==> config.mk <==
export PLATFORM = asap7
export DESIGN_NAME = fifo_level
export DESIGN_NICKNAME = d
export VERILOG_FILES = /design/src/rtl/fifo_pkg.sv /design/src/rtl/fifo_wrap_ptr.sv /design/src/rtl/fifo_level.sv
export SDC_FILE = /design/constraint.sdc
export NUM_CORES = 1
export LEC_CHECK = 0
export BUFFER_PORTS_ARGS = -buffer_cell BUFx2_ASAP7_75t_R
export CAP_MARGIN = 10
export CORE_MARGIN = 1
export CORE_UTILIZATION = 30
export CORNER = BC
export CTS_BUF_LIST = BUFx16f_ASAP7_75t_R
export DETAILED_ROUTE_END_ITERATION = 10
export PLACE_DENSITY = 0.56
export REMOVE_ABC_BUFFERS = 1
export SKIP_LAST_GASP = 1
export SLEW_MARGIN = 20
export SYNTH_ARGS = -nofsm -noshare
export SYNTH_HDL_FRONTEND = slang
export SYNTH_SLANG_ARGS = --single-unit
==> constraint.sdc <==
# times in ps, capacitances in fF
create_clock -name clk -period 610 [get_ports clk]
set_clock_uncertainty 20 [all_clocks]
set_input_delay 61 -clock clk [delete_from_list [all_inputs] [get_ports clk]]
set_output_delay 61 -clock clk [all_outputs]
set_load 0.5 [all_outputs]
==> src/rtl/fifo_pkg.sv <==
// fifo_pkg: shared occupancy-width helper and status flag bit positions for the queue family
package fifo_pkg;

    // Bit positions inside the packed status word
    // {overflow, underflow, almost_full, almost_empty, full, empty}
    typedef enum logic [2:0] {
        FLAG_EMPTY = 3'd0,
        FLAG_FULL  = 3'd1,
        FLAG_AE    = 3'd2,
        FLAG_AF    = 3'd3,
        FLAG_UNF   = 3'd4,
        FLAG_OVF   = 3'd5
    } fifo_flag_e;

    localparam int FLAG_W = 6;

    // Occupancy counter width: must hold every value 0..size inclusive
    function automatic int fifo_lw(input int size);
        return $clog2(size + 1);
    endfunction

endpackage

==> src/rtl/fifo_wrap_ptr.sv <==
// fifo_wrap_ptr: modulo-SIZE pointer that wraps explicitly, so non-power-of-2 depths work
module fifo_wrap_ptr
    import fifo_pkg::*;
#(
    parameter  int SIZE = 4,
    localparam int PW   = $clog2(SIZE)
) (
    input  logic          clk,
    input  logic          rst,
    input  logic          clr,
    input  logic          inc,
    output logic [PW-1:0] ptr
);

    localparam logic [PW-1:0] LAST = PW'(SIZE - 1);

    logic [PW-1:0] r_ptr;

    // Advance on each accept, returning to 0 after the last slot; flush wins over inc
    always_ff @(posedge clk or posedge rst) begin
        if (rst)
            r_ptr <= '0;
        else if (clr)
            r_ptr <= '0;
        else if (inc)
            r_ptr <= (r_ptr == LAST) ? '0 : r_ptr + 1'b1;
    end

    assign ptr = r_ptr;

endmodule

==> src/rtl/fifo_level.sv <==
// fifo_level: parametrised show-ahead FIFO with occupancy, thresholds, flush and sticky error flags
// Optional high-water mark output peak_level is built when FIFO_LEVEL_PEAK_EN is defined.
module fifo_level
    import fifo_pkg::*;
#(
    parameter  int SIZE      = 4,
    parameter  int WIDTH     = 8,
    parameter  int AF_THRESH = SIZE - 1,
    parameter  int AE_THRESH = 1,
    localparam int LW        = fifo_lw(SIZE)
) (
    input  logic             clk,
    input  logic             rst,
    input  logic             clr,
    input  logic             write_en,
    input  logic [WIDTH-1:0] write_data,
    input  logic             read_en,
    output logic [WIDTH-1:0] read_data,
    output logic             empty,
    output logic             full,
    output logic             almost_empty,
    output logic             almost_full,
    output logic [LW-1:0]    level,
    output logic             overflow,
    output logic             underflow
`ifdef FIFO_LEVEL_PEAK_EN
    ,
    output logic [LW-1:0]    peak_level
`endif
);

    localparam int            PW     = $clog2(SIZE);
    localparam logic [LW-1:0] L_SIZE = LW'(SIZE);
    localparam logic [LW-1:0] L_AF   = LW'(AF_THRESH);
    localparam logic [LW-1:0] L_AE   = LW'(AE_THRESH);

    logic [WIDTH-1:0]  r_mem [SIZE];
    logic [LW-1:0]     r_level;
    logic              r_ovf;
    logic              r_unf;
    logic [PW-1:0]     w_rptr;
    logic [PW-1:0]     w_wptr;
    logic [LW-1:0]     w_level_nxt;
    logic              w_do_rd;
    logic              w_do_wr;
    logic [FLAG_W-1:0] w_status;

    // Status word decoded purely from registered state
    always_comb begin
        w_status               = '0;
        w_status[FLAG_EMPTY]   = (r_level == '0);
        w_status[FLAG_FULL]    = (r_level == L_SIZE);
        w_status[FLAG_AE]      = (r_level <= L_AE);
        w_status[FLAG_AF]      = (r_level >= L_AF);
        w_status[FLAG_UNF]     = r_unf;
        w_status[FLAG_OVF]     = r_ovf;
    end

    assign empty        = w_status[FLAG_EMPTY];
    assign full         = w_status[FLAG_FULL];
    assign almost_empty = w_status[FLAG_AE];
    assign almost_full  = w_status[FLAG_AF];
    assign underflow    = w_status[FLAG_UNF];
    assign overflow     = w_status[FLAG_OVF];
    assign level        = r_level;

    // A read frees a slot in the same edge, so a full FIFO may still take a write alongside it
    assign w_do_rd = read_en && !empty && !clr;
    assign w_do_wr = write_en && (!full || read_en) && !clr;

    // Next occupancy: flush empties, a lone accept moves by one, paired accepts cancel
    always_comb begin
        w_level_nxt = clr                   ? '0 :
                      (w_do_wr && !w_do_rd) ? r_level + 1'b1 :
                      (w_do_rd && !w_do_wr) ? r_level - 1'b1 :
                                              r_level;
    end

    fifo_wrap_ptr #(.SIZE(SIZE)) u_rd_ptr (
        .clk (clk),
        .rst (rst),
        .clr (clr),
        .inc (w_do_rd),
        .ptr (w_rptr)
    );

    fifo_wrap_ptr #(.SIZE(SIZE)) u_wr_ptr (
        .clk (clk),
        .rst (rst),
        .clr (clr),
        .inc (w_do_wr),
        .ptr (w_wptr)
    );

    // Occupancy and sticky error flags; errors hold until reset or flush
    always_ff @(posedge clk or posedge rst) begin
        if (rst) begin
            r_level <= '0;
            r_ovf   <= 1'b0;
            r_unf   <= 1'b0;
        end else begin
            r_level <= w_level_nxt;
            r_ovf   <= !clr && (r_ovf || (write_en && full && !read_en));
            r_unf   <= !clr && (r_unf || (read_en && empty));
        end
    end

    // Storage is deliberately not reset; only accepted writes land
    always_ff @(posedge clk) begin
        if (w_do_wr)
            r_mem[w_wptr] <= write_data;
    end

    assign read_data = r_mem[w_rptr];

`ifdef FIFO_LEVEL_PEAK_EN
    logic [LW-1:0] r_peak;

    // High-water mark tracks the level being written at the same edge
    always_ff @(posedge clk or posedge rst) begin
        if (rst)
            r_peak <= '0;
        else if (clr)
            r_peak <= '0;
        else if (w_level_nxt > r_peak)
            r_peak <= w_level_nxt;
    end

    assign peak_level = r_peak;
`endif

endmodule

==> flow_metrics.env, run 1 <==
export IMPL_holdPathEnd="r_mem[2][1]$_DFFE_PP_"
export IMPL_die_area_um2=150
export IMPL_hold_class="reg -> reg"
export IMPL_start_util_pct=30.9
export IMPL_min_path_cells=1
export IMPL_grt_ovfl_total=0
export IMPL_final_setup_viol_count=0
export IMPL_fmax_ghz=3.11
export IMPL_drt_iter0_drc=67
export IMPL_wirelength_um=616
export IMPL_synth_warnings=1
export IMPL_synth_area_leaders="DFFHQNx1 (30%), DFFASRHQNx1 (11%), AO21x1 (6.9%)"
export IMPL_synth_top_area_share_pct=29.6
export IMPL_drive_gt1_share_pct=32.9
export IMPL_cts_sinks=41
export IMPL_yosysSeqAreaShare_pct=40.4
export IMPL_synth_xor_area_share_pct=1.02
export IMPL_fin_crit_sh_pct=52.7
export IMPL_fp_dieH_um=12.3
export IMPL_utilization_pct=35.6
export IMPL_ys_ff_latch=41
export IMPL_synth_compound_area_share_pct=22.9
export IMPL_wl_per_cell_um=1.75
export IMPL_r2r_cells=4
export IMPL_n_antenna_cell=0
export IMPL_ant_nets=0
export IMPL_yosys_area_share_simple_pct=23.5
export IMPL_insertion_delay_ps=32
export IMPL_final_cell_area_um2=36.3
export IMPL_p_per_area_nw_per_um2=10500
export IMPL_dp_cells=343
export IMPL_slew_limit_headroom_pct=33.0
export IMPL_clkTransAtPathRegs_ps=10
export IMPL_yosys_area_top_type="DFFHQNx1"
export IMPL_hold_violations=0
export IMPL_crit_chain="OA211x2 > AO21x1 > BUFx2"
export IMPL_portBuffers=29
export IMPL_cp_end_kind="output pin"
export IMPL_timing_rr_start="level[0]$_DFFE_PP0P_"
export IMPL_max_stage_delay_ps=120
export IMPL_post_route_min_period_ps=322
export IMPL_synth_cell_area_um2=31.5
export IMPL_avgSynthCellArea_um2=0.124
export IMPL_rows=37
export IMPL_critPathLaunchType="register"
export IMPL_grt_pass1_vias=2088
export IMPL_crit_path_top_delay_cell="DFFASRHQNx1"
export IMPL_syn2layout_area_growth_pct=15.3
export IMPL_grt_util_all_layers_pct=5.13
export IMPL_viasPerCell=6.26
export IMPL_cts_resized=0
export IMPL_dp_slack_ps=318
export IMPL_rrSetupSlack_ps=327
export IMPL_synth_cell_types=29
export IMPL_final_nets=289
export IMPL_cts_setup_buffers=0
export IMPL_drt_pass1_iter_count=3
export IMPL_placed_area_um2=34.2
export IMPL_crit_cells=3
export IMPL_run_status="finished, final reports clean"
export IMPL_h_tree_depth=2
export IMPL_critPathMaxFanout=34
export IMPL_chipWidth_um=12.3
export IMPL_final_cells=351
export IMPL_clockBufferDepth=2
export IMPL_cp_required_ps=529
export IMPL_cts_hold_buf=0
export IMPL_rsz0062_at_grt="no"
export IMPL_hp_start="r_mem[2][1]$_DFFE_PP_"
export IMPL_gp_congestion=0.526
export IMPL_dp_hpwl_um=411
export IMPL_path_delay_family="flip-flops"
export IMPL_worstSetupPathType="reg -> out"
export IMPL_syn_inst=254
export IMPL_coreArea_um2=102
export IMPL_irDropWorstVdd_uv=3020
export IMPL_synth_comb_area_leader="simple AND/OR/NAND/NOR gates"
export IMPL_cts_tree="done"
export IMPL_r2r_end="r_mem[3][0]$_DFFE_PP_"
export IMPL_vias=2196
export IMPL_arrival_ps=241
export IMPL_cts_root_buffer_cell="BUFx16f"
export IMPL_slew_violations=0
export IMPL_grt_max_degree=35
export IMPL_drc_errors=0
export IMPL_cp_num_buf_inv=1
export IMPL_p_leak_nw=20.4
export IMPL_pin_count=30
export IMPL_cts_inserted_buffers=5
export IMPL_layout_setup_ws_ps=288
export IMPL_maxCapViolations=0
export IMPL_synthAdderAreaFrac_pct=0
export IMPL_fin_setup_tns_ps=0
export IMPL_tightest_slew_ps=214
export IMPL_grt_pass1_wl_um=988
## layout make-up
cell class                 instances  area (um^2)
multi-input combinational        147         14.9
inverter                          43         1.88
tap                               74         2.16
sequential                        41         12.7
clock buffer                       6         1.92
clock inverter                     2        0.175
fill                             505         65.6
tie                                9        0.394
timing repair buffer              29         2.11
## cells in the mapped netlist, drive strengths merged
master and count:
INV 43, AO21 42, DFFHQN 32, AND4 25, BUF 22, NAND2 11
OA21 10, OR4 10, DFFASRHQN 9, NOR2 9, AND3 8, OA211 8
AND2 6, OR3 5, AOI21 3, OAI21 3, XNOR2 2, AO211 1
AO31 1, AOI211 1, OR2 1, OR5 1, TIEHI 1
## worst register-to-register path, stage delays in order (launching register included)
cell	delay, ps
DFFASRHQNx1	61
AND2x4	25
AOI211x1	93
AND3x1	54
OA21x2	24
## cell families after synthesis
group	count (synthesis)
other	1
AOI/OAI and AO/OA	69
xor gates and xnor gates	2
buffers and inverters	65
and+or+nand+nor	76
DFF	41
## metrics by stage
| stage | hold slack [ps] | power, W |
|---|---|---|
| floorplan | 15.5 | 0.000226 |
| global placement | 16.3 | 0.000244 |
| detailed placement | 16.8 | 0.000244 |
| CTS | 16.9 | 0.000382 |
| global route | 17.6 | 0.000392 |
| finish | 16.9 | 0.000380 |
## how the worst max path moves through the flow
stage,start,endpoint,slack (ps)
after CTS,u_rd_ptr.ptr[0]$_DFFE_PP0P_,read_data[7],288
after floorplan,u_rd_ptr.ptr[0]$_DFFE_PP0P_,read_data[7],353
final,u_rd_ptr.ptr[0]$_DFFE_PP0P_,read_data[7],288
after global routing,u_rd_ptr.ptr[0]$_DFFE_PP0P_,read_data[7],279
after global placement,read_en,r_mem[3][3]$_DFFE_PP_,320
after detailed placement,read_en,r_mem[3][2]$_DFFE_PP_,318
## layout by cell type (no fill, tap or decap), types with 2 or more instances in the layout
cell | synthesis | routed
AND2x2 | 5 | 5
AND3x1 | 8 | 8
AND4x1 | 18 | 18
AND4x2 | 7 | 7
AO21x1 | 25 | 25
AO21x2 | 17 | 17
AOI21x1 | 3 | 3
BUFx16f | 0 | 6
BUFx2 | 17 | 29
DFFASRHQNx1 | 9 | 9
DFFHQNx1 | 32 | 32
INVx1 | 43 | 43
NAND2x1 | 11 | 11
NOR2x1 | 8 | 8
OA211x2 | 8 | 8
OA21x2 | 10 | 10
OAI21x1 | 3 | 3
OR3x1 | 5 | 5
OR4x1 | 10 | 10
TIEHIx1 | 1 | 9
XNOR2x2 | 2 | 2
## metal layers
| layer | global-route usage, % | up-vias | share of wire [%] | routed length, um |
|---|---|---|---|---|
| M5 | 1.05 | 0 | 1.9 | 12 |
| M2 | 12.5 | 1170 | 43 | 267 |
| M4 | 2.19 | 15 | 9.3 | 57 |
| M7 | 0 | - | 0 | 0 |
| M6 | 0 | 0 | 0 | 0 |
| M3 | 9.39 | 115 | 45 | 278 |
| M1 | - | 896 | - | - |
## report_power, final
part           switching (W)  internal, W  total [W]
logic              0.0000345    0.0000478  0.0000822
registers          0.0000206     0.000139   0.000160
clock network      0.0000469    0.0000914   0.000138
total               0.000102     0.000278   0.000380
## registers in the layout, indices dropped and copies added (netlist names)
signal,cells
level,3
overflow,1
r_mem,32
u_rd_ptr.ptr,2
u_wr_ptr.ptr,2
underflow,1
Note: power is estimated with default switching activity, not from simulation.
==> inputs of run 2 (changes only) <==
- PLACE_DENSITY: 0.56 -> 0.57
- clock period: 610 -> 260 ps (I/O delays scaled with it)
==> flow_metrics.env, run 2 (same netlist as run 1, synthesis figures left out) <==
export IMPL_grt_pass1_wl_um=1010
export IMPL_clockBufferDepth=2
export IMPL_rows=37
export IMPL_r2r_end="r_mem[1][3]$_DFFE_PP_"
export IMPL_layout_common_cells="INVx1 (43), BUFx2 (34), DFFHQNx1 (32), AO21x1 (25), AND4x1 (18)"
export IMPL_m2_usage_pct=12.9
export IMPL_critPathLaunchType="register"
export IMPL_maxCapViolations=0
export IMPL_layout_setup_ws_ps=22.0
export IMPL_slew_limit_headroom_pct=70.3
export IMPL_n_antenna_cell=0
export IMPL_p_per_area_nw_per_um2=24000
export IMPL_rsz0062_at_grt="no"
export IMPL_drt_iter0_drc=44
export IMPL_clkTransAtPathRegs_ps=9
export IMPL_final_cell_area_um2=37.2
export IMPL_power_share_clock_pct=36.1
export IMPL_rrSetupSlack_ps=45
export IMPL_p_int_w=0.000655
export IMPL_min_path_cells=3
export IMPL_slew_violations=0
export IMPL_arrival_ps=192
export IMPL_pwr_share_seq_pct=40.3
export IMPL_crit_end="read_data[3]"
export IMPL_p_sw_share_pct=26.7
export IMPL_worstSetupPathType="reg -> out"
export IMPL_busiest_layer="M2"
export IMPL_p_leak_nw=21.3
export IMPL_irDropWorstVdd_uv=6180
export IMPL_cp_end_kind="output pin"
export IMPL_power_switching_w=0.000238
export IMPL_viasPerCell=6.33
export IMPL_cts_sinks=41
export IMPL_placed_area_um2=34.8
export IMPL_h_tree_depth=2
export IMPL_grt_max_degree=35
export IMPL_vias=2290
export IMPL_insertion_delay_ps=33
export IMPL_chipWidth_um=12.3
export IMPL_fp_dieH_um=12.3
export IMPL_dp_hpwl_um=418
export IMPL_portBuffers=29
export IMPL_report_power_total_w=0.000893
export IMPL_fin_setup_tns_ps=0
export IMPL_cts_tree="done"
export IMPL_syn2layout_area_growth_pct=18.1
export IMPL_worstSetupStartpoint="u_rd_ptr.ptr[0]$_DFFE_PP0P_"
export IMPL_critPathMaxFanout=34
export IMPL_timing_rr_start="level[0]$_DFFE_PP0P_"
export IMPL_final_setup_viol_count=0
export IMPL_regMostFlops="r_mem"
export IMPL_grt_use_m3_pct=9.62
export IMPL_drt_pass1_iter_count=3
export IMPL_run_status="finished, final reports clean"
export IMPL_grt_pass1_vias=2106
export IMPL_drive_gt1_share_pct=35.4
export IMPL_drc_errors=0
export IMPL_r2r_cells=4
export IMPL_combPwrFrac_pct=23.5
export IMPL_dp_slack_ps=45.3
export IMPL_cp_required_ps=214
export IMPL_nFillCells=518
export IMPL_final_cells=362
export IMPL_start_util_pct=30.9
export IMPL_cts_root_buffer_cell="BUFx16f"
export IMPL_grt_ovfl_total=0
export IMPL_dp_cells=349
export IMPL_grt_use_m4_pct=2.06
export IMPL_wl_per_cell_um=1.75
export IMPL_tightest_slew_ps=95.2
export IMPL_fin_crit_sh_pct=91.6
export IMPL_hold_violations=0
export IMPL_die_area_um2=150
export IMPL_final_nets=300
export IMPL_largest_reg_flops=32
export IMPL_wirelength_um=632
export IMPL_post_route_min_period_ps=238
export IMPL_grt_util_all_layers_pct=5.26
export IMPL_cts_inserted_buffers=5
export IMPL_pin_count=30
export IMPL_fmax_ghz=4.20
export IMPL_final_common_cell="INVx1"
export IMPL_hold_class="in -> reg"
export IMPL_ant_nets=0
export IMPL_gp_congestion=0.536
export IMPL_coreArea_um2=102
export IMPL_cts_setup_buffers=0
## run 2: power by group through the flow
| stage | Clock (W) | Sequential (W) | Combinational, W |
|---|---|---|---|
| final | 0.000323 | 0.000360 | 0.000210 |
| after global routing | 0.000333 | 0.000364 | 0.000222 |
| after CTS | 0.000326 | 0.000361 | 0.000211 |
| after detailed placement | 0 | 0.000366 | 0.000209 |
| after global placement | 0 | 0.000366 | 0.000208 |
| after floorplan | 0 | 0.000376 | 0.000154 |
## run 2: worst min-delay path by stage
stage	startpoint	endpoint	slack [ps]
after global routing	write_data[6]	r_mem[2][6]$_DFFE_PP_	2
after floorplan	clr	level[1]$_DFFE_PP0P_	0.03
after global placement	r_mem[2][1]$_DFFE_PP_	r_mem[2][1]$_DFFE_PP_	17
final	write_data[6]	r_mem[2][6]$_DFFE_PP_	2
after detailed placement	r_mem[2][1]$_DFFE_PP_	r_mem[2][1]$_DFFE_PP_	17
after CTS	write_en	u_wr_ptr.ptr[1]$_DFFE_PP0P_	0.8
## run 2: metal layers
metal	wire length, um	vias up
M4	46	18
M2	286	1250
M6	0	0
M7	0	-
M3	286	104
M5	13	0
M1	-	918
## run 2: what timing repair did
item,CTS,global route
gates resized for setup,0,0
endpoints found under the hold margin,10,1
hold buffers,4,1
## run 2: worst max-delay path, stage by stage (launching register included)
cell	delay (ps)
DFFASRHQNx1	38
BUFx3	34
NAND2x1	9
OA211x2	28
AO21x1	17
BUFx2	14
## run 2: metrics by stage
step	utilization [%]	hold WS (ps)
3_5_place_dp	34.1	17.1
2_1_floorplan	-	0.0289
3_3_place_gp	34.1	17.1
4_1_cts	36.4	0.830
6_report	36.5	2.06
5_1_grt	36.5	2.14
## run 2: layout make-up
class	instances	area, um^2	share of cell area (%)
sequential	41	12.7	34.2
clock inverter	2	0.175	0.470
inverter	43	1.88	5.05
tie	9	0.394	1.06
timing repair buffer	40	3.00	8.07
tap	74	2.16	5.80
clock buffer	6	1.92	5.17
multi-input combinational	147	14.9	40.1
==> inputs of run 3 (changes only) <==
- ABC_AREA: default -> 1
==> flow_metrics.env, run 3 <==
export IMPL_run_status="finished, final reports clean"
export IMPL_worstSetupPathType="reg -> out"
export IMPL_cts_sinks=41
export IMPL_cts_resized=0
export IMPL_post_route_min_period_ps=227
export IMPL_tightest_slew_ps=90.0
export IMPL_synth_cell_types=22
export IMPL_crit_path_top_delay_cell="DFFASRHQNx1"
export IMPL_critPathLaunchType="register"
export IMPL_hold_class="in -> reg"
export IMPL_path_delay_family="buffers and inverters"
export IMPL_regMostFlops="r_mem"
export IMPL_largest_reg_flops=32
export IMPL_slew_limit_headroom_pct=71.9
export IMPL_grt_max_degree=19
export IMPL_cp_end_kind="output pin"
export IMPL_cts_root_buffer_cell="BUFx16f"
export IMPL_grt_util_all_layers_pct=4.66
export IMPL_fin_setup_tns_ps=0
export IMPL_viasPerCell=5.82
export IMPL_yosysSeqAreaShare_pct=40.6
export IMPL_cts_tree="done"
export IMPL_m2Wirelength_um=243
export IMPL_vias=2054
export IMPL_layout_setup_ws_ps=33.4
export IMPL_chipWidth_um=12.2
export IMPL_grt_pass1_vias=1996
export IMPL_portBuffers=29
export IMPL_clkTransAtPathRegs_ps=9
export IMPL_final_cell_area_um2=37.0
export IMPL_cts_inserted_buffers=5
export IMPL_wirelength_um=547
export IMPL_maxCapViolations=0
export IMPL_fmax_ghz=4.41
export IMPL_rsz0062_at_grt="no"
export IMPL_ys_ff_latch=41
export IMPL_wl_m4_um=23
export IMPL_start_util_pct=31.0
export IMPL_synth_main_ff_cell="DFFHQNx1"
export IMPL_final_common_cell="NAND2x1"
export IMPL_r2r_cells=5
export IMPL_cp_required_ps=214
export IMPL_pin_count=30
export IMPL_dp_slack_ps=31.5
export IMPL_grt_pass1_wl_um=914
export IMPL_synth_warnings=1
export IMPL_coreArea_um2=101
export IMPL_avgSynthCellArea_um2=0.136
export IMPL_crit_chain="INVx1 > AO21x1 > AO21x1 > NAND2x1 > BUFx2"
export IMPL_yosys_area_top_type="DFFHQNx1"
export IMPL_n_antenna_cell=0
export IMPL_grt_ovfl_total=0
export IMPL_gp_congestion=0.509
export IMPL_async_reset_ff_share_pct=22.0
export IMPL_p_leak_nw=21.4
export IMPL_slew_violations=0
export IMPL_min_path_cells=3
export IMPL_layout_common_cells="NAND2x1 (50), BUFx2 (39), AO21x1 (34), OA21x2 (32), DFFHQNx1 (32)"
export IMPL_cp_common_cell="AO21x1"
export IMPL_p_per_area_nw_per_um2=34500
export IMPL_synth_top_area_share_pct=29.7
export IMPL_yosysMostFrequentCell="NAND2x1"
export IMPL_fin_crit_sh_pct=87.1
export IMPL_final_nets=291
export IMPL_drive_gt1_share_pct=35.1
export IMPL_dp_cells=335
export IMPL_nFillCells=509
export IMPL_drc_errors=0
export IMPL_rows=37
export IMPL_cp_num_buf_inv=2
export IMPL_placed_area_um2=34.4
export IMPL_final_setup_viol_count=0
export IMPL_syn2layout_area_growth_pct=17.9
export IMPL_fp_dieH_um=12.2
export IMPL_utilization_pct=36.5
export IMPL_arrival_ps=181
export IMPL_final_cells=353
export IMPL_max_stage_delay_ps=42
export IMPL_syn_inst=231
export IMPL_ant_nets=0
export IMPL_irDropWorstVdd_uv=7490
export IMPL_drt_pass1_iter_count=2
export IMPL_critPathMaxFanout=16
export IMPL_insertion_delay_ps=31
export IMPL_wl_per_cell_um=1.55
export IMPL_synth_area_leaders="DFFHQNx1 (30%), NAND2x1 (14%), DFFASRHQNx1 (11%)"
export IMPL_clockBufferDepth=2
export IMPL_die_area_um2=150
export IMPL_drt_iter0_drc=45
export IMPL_crit_cells=5
export IMPL_dr_wl_m3_um=260
export IMPL_yosys_top_cells_count="NAND2x1 (50), AO21x1 (34), DFFHQNx1 (32), OA21x2 (32), INVx1 (16)"
export IMPL_dp_hpwl_um=376
export IMPL_synth_cell_area_um2=31.4
export IMPL_h_tree_depth=2
export IMPL_hold_violations=0
-- run 3: cell count changes in the layout (fill, tap and decap cells not counted), moves of 8 or more --
| cell | change |
|---|---|
| NAND2x1 | +39 |
| AO21x1 | +9 |
| OA211x2 | -8 |
| OA21x2 | +22 |
| AND4x1 | -18 |
| INVx1 | -27 |
| AO21x2 | -17 |
| OR4x1 | -10 |
-- run 3: layout make-up --
class	count	area (um^2)	share of cell area, %
Clock inverter	3	0.262	0.709
Sequential cell	41	12.7	34.4
Tap cell	74	2.16	5.83
Multi-Input combinational cell	159	15.7	42.6
Inverter	18	0.816	2.21
Tie cell	9	0.394	1.06
Clock buffer	5	1.60	4.33
Timing Repair Buffer	44	3.28	8.87
-- run 3: what timing repair did --
action / in CTS / in global routing
hold buffers: 10 / 0
endpoints found under the setup margin: 0 / 0
hold endpoints to repair: 41 / 0
setup buffers: 0 / 0
-- run 3: path summary, 6_finish.rpt --
path                                                     to  slack, ps                         from
worst max-delay path                           read_data[6]         33  u_rd_ptr.ptr[0]$_DFFE_PP0P_
worst min-delay path            u_rd_ptr.ptr[1]$_DFFE_PP0P_          3                          clr
worst max register to register        r_mem[0][1]$_DFFE_PP_         34         level[2]$_DFFE_PP0P_
worst min register to register        r_mem[3][1]$_DFFE_PP_         25        r_mem[3][1]$_DFFE_PP_
max in group asynchronous       u_rd_ptr.ptr[0]$_DFFE_PP0P_        197                          rst
min in group asynchronous              level[2]$_DFFE_PP0P_         11                          rst
-- run 3: power breakdown --
group          switching, W  leakage, nW  internal (W)
combinational      0.000232         14.1      0.000287
sequential        0.0000717         5.43      0.000396
clock              0.000108         1.83      0.000183
-- run 3: worst min-delay path, stage by stage --
cell and delay [ps]:
BUFx2 14, INVx2 10, AND3x1 14
-- run 3: through the flow --
step                      power (W)  hold WS [ps]
after floorplan            0.000878          3.14
after global placement     0.000991          19.0
after detailed placement   0.000993          19.3
after CTS                   0.00129          1.47
after global routing        0.00132          2.61
final                       0.00128          2.64
-- run 3: kinds of logic (layout without fill, tap and decap cells) --
group | Yosys count | after routing | share of synthesized area [%]
AO/OA/AOI/OAI | 78 | 78 | 24.4
XOR/XNOR | 2 | 2 | 1.02
buffers and inverters | 30 | 70 | 9.10
flip-flops | 41 | 41 | 40.6
other | 1 | 9 | 0.139
AND/OR/NAND/NOR | 79 | 79 | 24.8
-- run 3: layer usage --
metal  part of all wire, %  global-route usage, %
M2                      44                   10.7
M3                      48                   9.17
M4                     4.2                   1.12
M5                     3.5                   1.71
M6                       0                      0
M7                       0                      0
